<file path="config.mk">
export PLATFORM = asap7
export DESIGN_NAME = hazard_ctrl
export DESIGN_NICKNAME = d
export VERILOG_FILES = /design/src/rtl/hazard_ctrl_pkg.sv /design/src/rtl/sat_counter.sv /design/src/rtl/hazard_ctrl.sv
export SDC_FILE = /design/constraint.sdc
export NUM_CORES = 1
export LEC_CHECK = 0
export BUFFER_PORTS_ARGS = -buffer_cell BUFx2_ASAP7_75t_R
export CAP_MARGIN = 30
export CORE_MARGIN = 0.75
export CORE_UTILIZATION = 60
export CORNER = WC
export DETAILED_ROUTE_END_ITERATION = 10
export PLACE_DENSITY = 0.94
export SYNTH_ARGS = -nofsm -noshare
export SYNTH_HDL_FRONTEND = slang
export SYNTH_HIERARCHICAL = 1
export SYNTH_MINIMUM_KEEP_SIZE = 0
export SYNTH_SLANG_ARGS = --single-unit
</file>
<file path="constraint.sdc">
# times in ps, capacitances in fF
create_clock -name clk -period 1290 [get_ports clk]
set_clock_uncertainty 20 [all_clocks]
set_input_delay 322.5 -clock clk [delete_from_list [all_inputs] [get_ports clk]]
set_output_delay 322.5 -clock clk [all_outputs]
set_load 0.5 [all_outputs]
</file>
<file path="src/rtl/hazard_ctrl_pkg.sv">
// Shared definitions for the pipeline hazard controller: state encodings,
// default memory timeout and the load-use hazard predicate.
package hazard_ctrl_pkg;

  typedef enum logic [1:0] {
    StRun     = 2'd0,
    StMemWait = 2'd1,
    StError   = 2'd2
  } hazState_e;

  localparam int unsigned DefaultTimeout = 64;

  // Register 0 never carries a real dependency, so a load into it is ignored.
  function automatic logic loadUse(input logic       exMemRead,
                                   input logic [4:0] exRt,
                                   input logic [4:0] idRs,
                                   input logic [4:0] idRt,
                                   input logic       idUsesRt);
    return exMemRead && (exRt != 5'd0) &&
           ((exRt == idRs) || (idUsesRt && (exRt == idRt)));
  endfunction

endpackage

</file>
<file path="src/rtl/sat_counter.sv">
// Event counter with enable, asynchronous active-low clear and saturation at all-ones.
module sat_counter #(
  parameter int unsigned W = 16
) (
  input  logic         clk,
  input  logic         rst,
  input  logic         en,
  output logic [W-1:0] count
);

  always_ff @(posedge clk or negedge rst) begin
    if (!rst) begin
      count <= '0;
    end else if (en && (count != '1)) begin
      count <= count + W'(1);
    end
  end

endmodule

</file>
<file path="src/rtl/hazard_ctrl.sv">
// Pipeline hazard controller: load-use stalls, branch flushes, memory-wait freeze
// with a sticky timeout error, plus saturating stall/flush event counters.
module hazard_ctrl
  import hazard_ctrl_pkg::*;
#(
  parameter int unsigned TIMEOUT = DefaultTimeout,
  parameter int unsigned CNT_W   = 16
) (
  input  logic             clk,
  input  logic             rst,
  input  logic [4:0]       IdRs,
  input  logic [4:0]       IdRt,
  input  logic             IdUsesRt,
  input  logic             ExMemRead,
  input  logic [4:0]       ExRt,
  input  logic             BranchTaken,
  input  logic             MemReq,
  input  logic             MemReady,
  output logic             PcLoad,
  output logic             IfIdLoad,
  output logic             IfIdFlush,
  output logic             IdExFlush,
  output logic             Freeze,
  output logic             Halted,
  output logic [CNT_W-1:0] StallCount,
  output logic [CNT_W-1:0] FlushCount
);

  localparam int unsigned WaitW = $clog2(TIMEOUT + 1);

  hazState_e        stateQ, stateD;
  logic [WaitW-1:0] waitQ, waitD;

  logic hazard;
  logic pcLoad, ifIdLoad, ifIdFlush, idExFlush, freeze, halted;
  logic stallEn, flushEn;

  assign hazard = loadUse(ExMemRead, ExRt, IdRs, IdRt, IdUsesRt);

  always_comb begin
    stateD    = stateQ;
    waitD     = waitQ;
    pcLoad    = 1'b0;
    ifIdLoad  = 1'b0;
    ifIdFlush = 1'b0;
    idExFlush = 1'b0;
    freeze    = 1'b0;
    halted    = 1'b0;
    unique case (stateQ)
      StRun: begin
        if (MemReq && !MemReady) begin
          freeze = 1'b1;
          stateD = StMemWait;
          waitD  = WaitW'(1);
        end else if (hazard) begin
          // Branch operands are stale here; the branch re-resolves next cycle.
          idExFlush = 1'b1;
        end else if (BranchTaken) begin
          pcLoad    = 1'b1;
          ifIdLoad  = 1'b1;
          ifIdFlush = 1'b1;
        end else begin
          pcLoad   = 1'b1;
          ifIdLoad = 1'b1;
        end
      end
      StMemWait: begin
        freeze = 1'b1;
        if (MemReady) begin
          stateD = StRun;
          waitD  = '0;
        end else if (waitQ == WaitW'(TIMEOUT)) begin
          stateD = StError;
        end else begin
          waitD = waitQ + WaitW'(1);
        end
      end
      StError: begin
        freeze = 1'b1;
        halted = 1'b1;
      end
      default: begin
        stateD = StRun;
        waitD  = '0;
      end
    endcase
  end

  always_ff @(posedge clk or negedge rst) begin
    if (!rst) begin
      stateQ <= StRun;
      waitQ  <= '0;
    end else begin
      stateQ <= stateD;
      waitQ  <= waitD;
    end
  end

  // Gate with reset so the controls fall to their idle values as soon as rst drops.
  assign PcLoad    = rst & pcLoad;
  assign IfIdLoad  = rst & ifIdLoad;
  assign IfIdFlush = rst & ifIdFlush;
  assign IdExFlush = rst & idExFlush;
  assign Freeze    = rst & freeze;
  assign Halted    = rst & halted;

  // ifIdFlush is only ever raised by a taken branch in RUN.
  assign stallEn = (stateQ != StError) && !pcLoad;
  assign flushEn = (stateQ == StRun) && ifIdFlush;

  sat_counter #(
    .W(CNT_W)
  ) uStallCnt (
    .clk  (clk),
    .rst  (rst),
    .en   (stallEn),
    .count(StallCount)
  );

  sat_counter #(
    .W(CNT_W)
  ) uFlushCnt (
    .clk  (clk),
    .rst  (rst),
    .en   (flushEn),
    .count(FlushCount)
  );

endmodule
</file>
Yosys cells after proc, flatten, opt, wreduce, memory -nomap -nowiden

Index checks and enable logic that the tools add are counted.

Bitwise logic cells: 6
Equal/unequal tests: 11
Multiply operators: 0
Div/mod/pow operators: 0
Shifts and indexed selects: 0
Reductions and logical operators: 16
$lt $le $gt $ge: 0
Multiplexer cells: 21
Add/sub/neg operators: 3

Operators by type and width:

| cell                    | number |
|---|---|
| $add A16 B1 Y16 const B | 2 |
| $ne A16 B16 Y1 const B  | 2 |
| $mux W7                 | 3 |
| $pmux W7 S3             | 1 |
| $mux W1                 | 12 |
| $eq A5 B5 Y1            | 2 |
| $logic_and A1 B1 Y1     | 8 |
| $add A7 B1 Y7 const B   | 1 |
| $eq A7 B7 Y1 const B    | 1 |
| $mux W2                 | 3 |
| $ne A3 B3 Y1 const B    | 2 |
| $pmux W2 S3             | 1 |
| $reduce_and A3 Y1       | 2 |
| $and A1 B1 Y1           | 5 |
| $reduce_bool A5 Y1      | 1 |
| $ne A2 B2 Y1 const B    | 2 |
| $eq A2 B1 Y1 const B    | 1 |
| $eq A2 B2 Y1 const B    | 1 |
| $logic_not A1 Y1        | 2 |
| $logic_not A2 Y1        | 1 |
| $pmux W1 S2             | 1 |
| $reduce_or A2 Y1        | 1 |
| $logic_or A1 B1 Y1      | 1 |
| $not A1 Y1              | 1 |

Bits in read-only memories: 0
Bits in latches: 0
Memories: 0
Bits of input ports: 22
Logic and storage cells: 61
Bits in writable memories: 0
Output and inout port bits: 38
Register bits: 41

Longest topological paths before layout

Gate-level depths: netlist of the first run.

Depth after elaboration: 10
Mapped depth: 10
Mapped depth without buffers: 9

Modules after synthesis

Netlist of the first run, hierarchy kept.

By module, submodules not included:

| module      | area each (um^2) | instances | sequential area each (um^2) | cells each |
|---|---|---|---|---|
| sat_counter | 12.101           | 2         | 6.065                       | 79 |
| hazard_ctrl | 11.956           | 1         | 3.412                       | 90 |

Worst setup path after synthesis of the first run

No wires, ideal clock.

Path type: input-to-output
From: input IdRt[2]
To: output PcLoad
Data required time: 947.5 ps
Path slack: 385.2 ps
Buffers on the path: 1
Stages on the path: 6
Data arrival time: 562.3 ps
Cells stage by stage: XNOR2x2 > OA211x2 > AND4x1 > OAI21x1 > AND3x1 > BUFx2

Cells in the longest elaborated chain, start to end: 8

RTL lines:

| element               | line                  | source |
|---|---|---|
| from (decl)           | hazard_ctrl.sv:12     | `input logic [4:0] IdRt,` |
| $eq A5 B5 Y1          | hazard_ctrl_pkg.sv:20 | `((exRt == idRs) \|\| (idUsesRt && (exRt == idRt)));` |
| $logic_and A1 B1 Y1   | hazard_ctrl_pkg.sv:20 |  |
| $logic_or A1 B1 Y1    | hazard_ctrl_pkg.sv:20 |  |
| $logic_and A1 B1 Y1   | hazard_ctrl_pkg.sv:19 | `return exMemRead && (exRt != 5'd0) &&` |
| $mux W1 (3 in series) | --                    |  |
| $and A1 B1 Y1         | --                    |  |
| to (decl)             | hazard_ctrl.sv:19     | `output logic PcLoad,` |

Every way passes these cells.

Final worst setup path of the first run

From: input ExRt[2]
To: output IfIdLoad

Cells in the longest elaborated chain, start to end: 8
Elaborated cells between the ends (all ways): 11
Those cells by class: eq/ne: 2; mux: 3; bitwise: 1; reduce/logical: 5

RTL lines:

| element               | line                  | source |
|---|---|---|
| from (decl)           | hazard_ctrl.sv:15     | `input logic [4:0] ExRt,` |
| $eq A5 B5 Y1          | hazard_ctrl_pkg.sv:20 |  |
| $logic_and A1 B1 Y1   | hazard_ctrl_pkg.sv:20 |  |
| $logic_or A1 B1 Y1    | hazard_ctrl_pkg.sv:20 |  |
| $logic_and A1 B1 Y1 * | hazard_ctrl_pkg.sv:19 |  |
| $mux W1 *             | hazard_ctrl.sv:55     | `end else if (hazard) begin` |
| $mux W1 *             | hazard_ctrl.sv:51     | `if (MemReq && !MemReady) begin` |
| $mux W1 *             | hazard_ctrl.sv:49     | `unique case (stateQ)` |
| $and A1 B1 Y1 *       | hazard_ctrl.sv:101    | `assign IfIdLoad = rst & ifIdLoad;` |
| to (decl)             | hazard_ctrl.sv:20     | `output logic IfIdLoad,` |

Mark *: on every way between the ends. The rest lies on a longest branch, timed or not.

==> results of run 1 <==
power groups by stage:
stage          Combinational [W]   Clock, W  Sequential [W]
3_3_place_gp          0.00000435          0       0.0000208
5_1_grt               0.00000475  0.0000162       0.0000201
2_1_floorplan         0.00000249          0       0.0000208
6_report              0.00000446  0.0000154       0.0000201
4_1_cts               0.00000443  0.0000154       0.0000201
3_5_place_dp          0.00000442          0       0.0000208
stage by stage:
stage | util (%) | setup WS, ps
after floorplan | - | 385
after global placement | 73.4 | 343
after detailed placement | 73.4 | 337
after CTS | 74.5 | 336
after global routing | 74.5 | 325
final | 74.5 | 337
logic make-up (layout without fill, tap and decap cells):
family | after synthesis | count (layout) | synth area share, %
AOI/OAI and AO/OA | 40 | 40 | 12.2
xor gates and xnor gates | 30 | 30 | 13.7
buffers and inverters | 53 | 112 | 8.10
DFF | 41 | 41 | 43.0
other | 3 | 41 | 0.363
and+or+nand+nor | 81 | 81 | 22.6
metal layers:
layer	vias to the layer above	GRT usage, %	routed length (um)
M2	1366	19.2	206
M4	31	4.06	76
M1	963	-	-
M7	-	0	0
M5	0	2.87	18
M3	186	19.9	320
M6	0	0	0
final cells by class:
| type | instances | area share (%) |
|---|---|---|
| Tap cell | 56 | 3.75 |
| Timing Repair Buffer | 60 | 10.1 |
| Tie cell | 41 | 4.12 |
| Inverter | 44 | 4.42 |
| Multi-Input combinational cell | 151 | 40.3 |
| Clock inverter | 1 | 0.168 |
| Clock buffer | 7 | 1.41 |
| Sequential cell | 41 | 35.7 |
cell usage after synthesis (2+ instances only):
library cell	number
NAND2x1	7
OAI21x1	8
AO21x1	10
NOR2x1	8
OA21x2	11
NOR3x1	7
OR4x1	17
AND4x1	2
DFFASRHQNx1	41
OR4x2	2
AND2x2	6
OA211x2	4
XNOR2x1	10
INVx1	44
AND3x1	5
TIEHIx1	3
BUFx6f	4
BUFx2	3
XNOR2x2	20
AND5x1	2
AOI21x1	4
OR3x1	19
OR5x1	4
sequential cells by signal, summed over array words and instances, names as in the netlist:
register	flops
stateQ	2
uFlushCnt/count	16
uStallCnt/count	16
waitQ	7
worst reg2reg max path, stage by stage (launching register included):
cell	delay (ps)
DFFASRHQNx1	139
OA211x2	104
AOI21x1	37
INVx1	28
OR4x1	84
OR4x1	68
XNOR2x2	46
how the worst max path moves through the flow:
stage / start / end / slack (ps) / depth (start not counted)
2_1_floorplan: IdRt[2] / PcLoad / 385 / 6
3_3_place_gp: ExRt[2] / IfIdFlush / 343 / 7
3_5_place_dp: ExRt[2] / IfIdLoad / 337 / 7
4_1_cts: ExRt[2] / IfIdLoad / 336 / 7
5_1_grt: ExRt[2] / IfIdLoad / 325 / 7
6_report: ExRt[2] / IfIdLoad / 337 / 7
==> flow_summary.toml, run 1 <==
[power]
power_frac_comb_pct = 11.2
p_switching_w = 0.0000115
power_frac_clock_pct = 38.4
power_w = 0.0000399
p_int_w = 0.0000279
switching_share_pct = 28.9
powerDensity_nw_per_um2 = 918
vdd_drop_max_uv = 346
power.leakage_nw = 481
seqPwrFrac_pct = 50.4

[logic_synthesis]
synth_top_area_cell = "DFFASRHQNx1"
synth.area.top_cells = "DFFASRHQNx1 (43%), XNOR2x2 (8.9%), INVx1 (5.3%)"
synthCells = 248
synth-async-reset-ratio_pct = 100
ys_warn_count = 34
ys_seq_area_share_pct = 43.0
synth_cell_types = 30
synth_top_area_share_pct = 43.0
netlist_area_um2 = 36.2
ys_seq_elements = 41
synth_flop_cell = "DFFASRHQNx1"
syn_avg_cell_area_um2 = 0.146

[place]
port_buffers = 59
dp.cells = 393
finalWeightedCongestion = 0.544
dp_hpwl_um = 496
placed_area_um2 = 42.8

[setup_path]
worstPathRequired_ps = 948
cp-end-kind = "output port"
cp_common_cell = "BUFx2"
crit_fanout = 5
r2r_cells = 6
worstSetupPathType = "in -> out"
cpLargestDelayFamily = "compound AO/OA/AOI/OAI gates"
r2r_start = "stateQ[1]$_DFFE_PN0P_"
startpoint_type = "input pin"
rrSetupSlack_ps = 738
r2r-end = "uStallCnt/count[5]$_DFFE_PN0P_"
slowest_stage = "OA211x2"
slowest_delay_ps = 55
arrival_ps = 611
cp.buffers_inverters = 2
worstPathCellList = "BUFx2 -> XNOR2x2 -> OA211x2 -> AND4x1 -> OAI21x1 -> AND3x1 -> BUFx2"

[die]
io_pins = 60
core_um2 = 58.4
rows = 28
start_util_pct = 61.9
dieArea_um2 = 85.8
die_h_um = 9.26
die_width_um = 9.26

[hold_path]
hold_start = "uFlushCnt/count[15]$_DFFE_PN0P_"
hp-class = "reg -> reg"
whs_path_depth = 1
min_delay_worst_endpoint = "uFlushCnt/count[15]$_DFFE_PN0P_"

[timing]
setup_viol = 0
slew_headroom_pct = 23.2
fmax_ghz = 1.05
drv_slew = 0
rsz0062_at_grt = "no"
worst_pin_slew_ps = 246
fin_crit_sh_pct = 73.9
min_period_ps = 953
hold_viol = 0
setup_tns_ps = 0
hold_ws_ps = 64.1

[status]
status = "completed"

[cells_and_area]
n_fill_cell = 283
diodes = 0
fin_nets = 366
multiInputGateArea_um2 = 17.6
area.sequential_um2 = 15.5
final_cell_mix = "BUFx2 (66), INVx1 (44), DFFASRHQNx1 (41), TIEHIx1 (41), XNOR2x2 (20)"
area_growth_pct = 20.3
final_common_cell = "BUFx2"
final_cell_area_um2 = 43.5
fin_cells = 401
drive_above_1_share_pct = 33.0

[routing]
first_pass_iters = 4
ant_nets = 0
wl_um = 622
drtIter0Drc = 40
vias = 2546
wire_per_inst_um = 1.55
vias_per_cell = 6.35
drc = 0

[grt]
grt_max_degree = 37
overflow = 0
grt_pass1_wl_mm = 1.07
grt_pass1_vias = 2468
grtUsageTotal_pct = 9.44

[clock_tree]
cts_sinks = 41
clock_path_buffers = 2
clock-root-buffer = "BUFx2"
numCtsBuffers = 5
cts_setup_buffers = 0
ctsHoldBuffers = 0
clk_pin_slew_ps = 59
htree_levels = 2
cts_tree = "built"
ctsResizeCount = 0
clk_latency_ps = 80

[job]
drv_cap = 0
Power figures use the tool's default switching activity.
==> inputs of run 2 (changes only) <==
--- a/config.mk
+++ b/config.mk
@@ -8,10 +8,10 @@
 export BUFFER_PORTS_ARGS = -buffer_cell BUFx2_ASAP7_75t_R
 export CAP_MARGIN = 30
 export CORE_MARGIN = 0.75
-export CORE_UTILIZATION = 60
+export CORE_UTILIZATION = 50
 export CORNER = WC
 export DETAILED_ROUTE_END_ITERATION = 10
-export PLACE_DENSITY = 0.94
+export PLACE_DENSITY = 0.85
 export SYNTH_ARGS = -nofsm -noshare
 export SYNTH_HDL_FRONTEND = slang
 export SYNTH_HIERARCHICAL = 1
==> constraint.sdc (replaced) <==
# times in ps, capacitances in fF
create_clock -name clk -period 780 [get_ports clk]
set_clock_uncertainty 20 [all_clocks]
set_input_delay 195 -clock clk [delete_from_list [all_inputs] [get_ports clk]]
set_output_delay 195 -clock clk [all_outputs]
set_load 0.5 [all_outputs]
==> flow_summary.toml, run 2 (synthesis results as in run 1) <==
[die]
rows = 31
die_h_um = 10.0
start_util_pct = 51.0
dieArea_um2 = 100
io_pins = 60
die_width_um = 10.0
core_um2 = 71.0

[clock_tree]
clk_latency_ps = 83
clock_path_buffers = 2
clk_pin_slew_ps = 61
htree_levels = 2
ctsHoldBuffers = 0
cts_sinks = 41
cts_setup_buffers = 0
numCtsBuffers = 5
clock-root-buffer = "BUFx2"
cts_tree = "built"
ctsResizeCount = 0

[grt]
grt_max_degree = 25
overflow = 0
grt_pass1_vias = 2465
grt_pass1_wl_mm = 1.05
grtUsageTotal_pct = 8.06

[setup_path]
startpoint_type = "input pin"
crit_fanout = 5
endpoint = "IfIdLoad"
worstPathRequired_ps = 565
r2r-end = "uStallCnt/count[5]$_DFFE_PN0P_"
worstSetupPathType = "in -> out"
cp-end-kind = "output port"
crit_path_start = "ExRt[2]"
r2r_start = "stateQ[1]$_DFFE_PN0P_"
rrSetupSlack_ps = 224
arrival_ps = 482
r2r_cells = 6

[routing]
vias = 2551
wl_um = 612
wire_per_inst_um = 1.50
vias_per_cell = 6.27
drtIter0Drc = 46
drc = 0
ant_nets = 0
first_pass_iters = 4

[timing]
rsz0062_at_grt = "no"
fmax_ghz = 1.43
worst_pin_slew_ps = 157
setup_viol = 0
min_period_ps = 697
fin_crit_sh_pct = 89.4
hold_viol = 0
drv_slew = 0
setup_tns_ps = 0
slew_headroom_pct = 50.9

[job]
drv_cap = 0

[power]
powerDensity_nw_per_um2 = 1530
power.leakage_nw = 482
power_w = 0.0000667
vdd_drop_max_uv = 506

[cells_and_area]
top_regs = "uFlushCnt/count x16, uStallCnt/count x16, waitQ x7"
n_fill_cell = 385
drive_above_1_share_pct = 33.0
final_cell_mix = "BUFx2 (65), INVx1 (44), DFFASRHQNx1 (41), TIEHIx1 (41), XNOR2x2 (20)"
area_growth_pct = 20.9
diodes = 0
fin_nets = 366
final_common_cell = "BUFx2"

[place]
finalWeightedCongestion = 0.566
dp_hpwl_um = 491
port_buffers = 59

[status]
status = "completed"

[hold_path]
hp-class = "reg -> reg"
run 2: power by group:
part / switching [W] / internal (W)
clock network: 0.0000161 / 0.0000103
logic: 0.00000361 / 0.00000313
registers: 0 / 0.0000331
total: 0.0000197 / 0.0000465
run 2: layout make-up:
cell class              count  area [um2]  area share (%)
clock buffers               6       0.569            1.30
clock inverters             2       0.146           0.334
inverters                  44        1.92            4.40
multi-input cells         151        17.6            40.2
flip-flops and latches     41        15.5            35.6
well taps                  62        1.81            4.14
tie cells                  41        1.79            4.10
repair buffers             60        4.37            10.0
run 2: per-stage QoR:
| stage | hold WS [ps] | cell area (um2) | utilization, % | cells | setup WS [ps] |
|---|---|---|---|---|---|
| 2_1_floorplan | 62.8 | 37.8 | - | 286 | 98.7 |
| 3_3_place_gp | 67.9 | 43.0 | 60.6 | 399 | 52.9 |
| 3_5_place_dp | 68.4 | 43.0 | 60.6 | 399 | 46.3 |
| 4_1_cts | 66.6 | 43.7 | 61.6 | 407 | 82.2 |
| 5_1_grt | 69.2 | 43.7 | 61.6 | 407 | 72.6 |
| 6_report | 65.0 | 43.7 | 61.6 | 407 | 83.0 |
run 2: worst min path at each step:
stage	from	end	slack, ps	depth (start not counted)
3_3_place_gp	uStallCnt/count[15]$_DFFE_PN0P_	uStallCnt/count[15]$_DFFE_PN0P_	68	1
5_1_grt	uStallCnt/count[15]$_DFFE_PN0P_	uStallCnt/count[15]$_DFFE_PN0P_	69	1
4_1_cts	uStallCnt/count[15]$_DFFE_PN0P_	uStallCnt/count[15]$_DFFE_PN0P_	67	1
6_report	uStallCnt/count[15]$_DFFE_PN0P_	uStallCnt/count[15]$_DFFE_PN0P_	65	1
2_1_floorplan	uFlushCnt/count[15]$_DFFE_PN0P_	uFlushCnt/count[15]$_DFFE_PN0P_	63	1
3_5_place_dp	uStallCnt/count[15]$_DFFE_PN0P_	uStallCnt/count[15]$_DFFE_PN0P_	68	1
run 2: worst max-delay path, stage by stage:
cell	delay, ps
BUFx2	26
XNOR2x2	54
OA211x2	55
AND4x1	29
OAI21x1	38
AND3x1	53
BUFx2	32
run 2: per-layer routing:
layer	wire length [um]	vias to the layer above	track usage, %
M2	231	1398	17.8
M4	67	26	3.58
M1	-	964	-
M6	0	0	0
M7	0	-	0
M3	296	163	15.7
M5	16	0	2.32
==> inputs of run 3 (changes only) <==
--- a/config.mk
+++ b/config.mk
@@ -8,10 +8,10 @@
 export BUFFER_PORTS_ARGS = -buffer_cell BUFx2_ASAP7_75t_R
 export CAP_MARGIN = 30
 export CORE_MARGIN = 0.75
-export CORE_UTILIZATION = 50
+export CORE_UTILIZATION = 48
 export CORNER = WC
 export DETAILED_ROUTE_END_ITERATION = 10
-export PLACE_DENSITY = 0.85
+export PLACE_DENSITY = 0.75
 export SYNTH_ARGS = -nofsm -noshare
 export SYNTH_HDL_FRONTEND = slang
 export SYNTH_HIERARCHICAL = 1
==> flow_summary.toml, run 3 (synthesis results as in run 1) <==
[status]
status = "completed"

[cells_and_area]
fin_nets = 366
drive_above_1_share_pct = 33.0
diodes = 0
final_common_cell = "BUFx2"
top_regs = "uFlushCnt/count x16, uStallCnt/count x16, waitQ x7"
final_cell_mix = "BUFx2 (65), INVx1 (44), DFFASRHQNx1 (41), TIEHIx1 (41), XNOR2x2 (20)"
area_growth_pct = 21.3

[setup_path]
endpoint = "PcLoad"
cp.buffers_inverters = 2
cp-end-kind = "output port"
worstPathCellList = "BUFx2 -> XNOR2x2 -> OA211x2 -> AND4x1 -> OAI21x1 -> AND3x1 -> BUFx2"
r2r_start = "stateQ[1]$_DFFE_PN0P_"
cpLargestDelayFamily = "compound AO/OA/AOI/OAI gates"
r2r_cells = 6
startpoint_type = "input pin"
cp_common_cell = "BUFx2"
crit_fanout = 5
worstSetupPathType = "in -> out"
arrival_ps = 481
slowest_stage = "OA211x2"
rrSetupSlack_ps = 224
crit_path_start = "ExRt[2]"
worstPathRequired_ps = 565
slowest_delay_ps = 55
r2r-end = "uStallCnt/count[5]$_DFFE_PN0P_"
cp.depth = 7

[place]
dp_hpwl_um = 496
port_buffers = 59
pre_cts_slack_ps = 46.8
finalWeightedCongestion = 0.555

[clock_tree]
htree_levels = 2
clock_path_buffers = 2
cts_sinks = 41
cts_tree = "built"
ctsHoldBuffers = 0
clk_pin_slew_ps = 62
clock-root-buffer = "BUFx2"
cts_setup_buffers = 0
numCtsBuffers = 5
ctsResizeCount = 0
clk_latency_ps = 82

[grt]
grtUsageTotal_pct = 7.91
grt_pass1_wl_mm = 1.05
grt_max_degree = 36
overflow = 0
grt_pass1_vias = 2440

[routing]
vias_per_cell = 6.27
drc = 0
ant_nets = 0
wl_um = 635
wire_per_inst_um = 1.56
dr_wl_m3_um = 313
drtIter0Drc = 85
wl_m2_um = 234
first_pass_iters = 3
m4_length_um = 65
vias = 2553

[timing]
hold_viol = 0
slew_headroom_pct = 25.0
worst_pin_slew_ps = 240
hold_ws_ps = 67.0
setup_tns_ps = 0
drv_slew = 0
rsz0062_at_grt = "no"
fmax_ghz = 1.44
setup_ws_ps = 84.1
setup_viol = 0
min_period_ps = 696
fin_crit_sh_pct = 89.2

[hold_path]
hp-class = "reg -> reg"

[power]
power.leakage_nw = 486
vdd_drop_max_uv = 672
power_w = 0.0000710
powerDensity_nw_per_um2 = 1620

[die]
die_width_um = 10.2
start_util_pct = 50.0
io_pins = 60
dieArea_um2 = 104
rows = 31
die_h_um = 10.2
core_um2 = 72.3

[job]
drv_cap = 0
[run 3: changes by cell type in the layout (fill, tap and decap cells not counted)]
cell,previous run,this run
BUFx10,1,2
INVx3,2,0
INVx4,0,1
[run 3: how the worst min path moves through the flow]
stage                               startpoint                         endpoint  slack [ps]  depth (start not counted)
3_5_place_dp   uStallCnt/count[15]$_DFFE_PN0P_  uStallCnt/count[15]$_DFFE_PN0P_          70                          1
5_1_grt        uStallCnt/count[15]$_DFFE_PN0P_  uStallCnt/count[15]$_DFFE_PN0P_          70                          1
4_1_cts        uStallCnt/count[15]$_DFFE_PN0P_  uStallCnt/count[15]$_DFFE_PN0P_          67                          1
6_report       uStallCnt/count[15]$_DFFE_PN0P_  uStallCnt/count[15]$_DFFE_PN0P_          67                          1
3_3_place_gp   uFlushCnt/count[15]$_DFFE_PN0P_  uFlushCnt/count[15]$_DFFE_PN0P_          69                          1
2_1_floorplan  uFlushCnt/count[15]$_DFFE_PN0P_  uFlushCnt/count[15]$_DFFE_PN0P_          63                          1
[run 3: through the flow]
step / instance area (um2) / utilization [%] / instances
floorplan: 37.8 / - / 286
global placement: 43.0 / 59.5 / 399
detailed placement: 43.0 / 59.5 / 399
CTS: 43.9 / 60.6 / 407
global route: 43.9 / 60.6 / 407
finish: 43.9 / 60.6 / 407
[run 3: final cells by class]
class	instances	area, um2
clock buffer	7	0.773
clock inverter	1	0.0875
fill	412	28.5
inverter	44	1.92
multi-input combinational	151	17.6
sequential	41	15.5
tap	62	1.81
tie	41	1.79
timing repair buffer	60	4.37
[run 3: layer usage]
| layer | GRT usage [%] | vias up | part of all wire [%] |
|---|---|---|---|
| M1 | - | 962 | - |
| M2 | 17.5 | 1437 | 37 |
| M3 | 15.6 | 130 | 49 |
| M4 | 3.55 | 24 | 10 |
| M5 | 2.23 | 0 | 3.3 |
| M6 | 0 | 0 | 0 |
| M7 | 0 | - | 0 |
[run 3: power breakdown]
| part | internal, W | leakage, nW | total, W | switching (W) |
|---|---|---|---|---|
| sequential | 0.0000331 | 98.2 | 0.0000332 | 0 |
| combinational | 0.00000313 | 373 | 0.00000708 | 0.00000358 |
| clock | 0.0000141 | 14.6 | 0.0000307 | 0.0000165 |
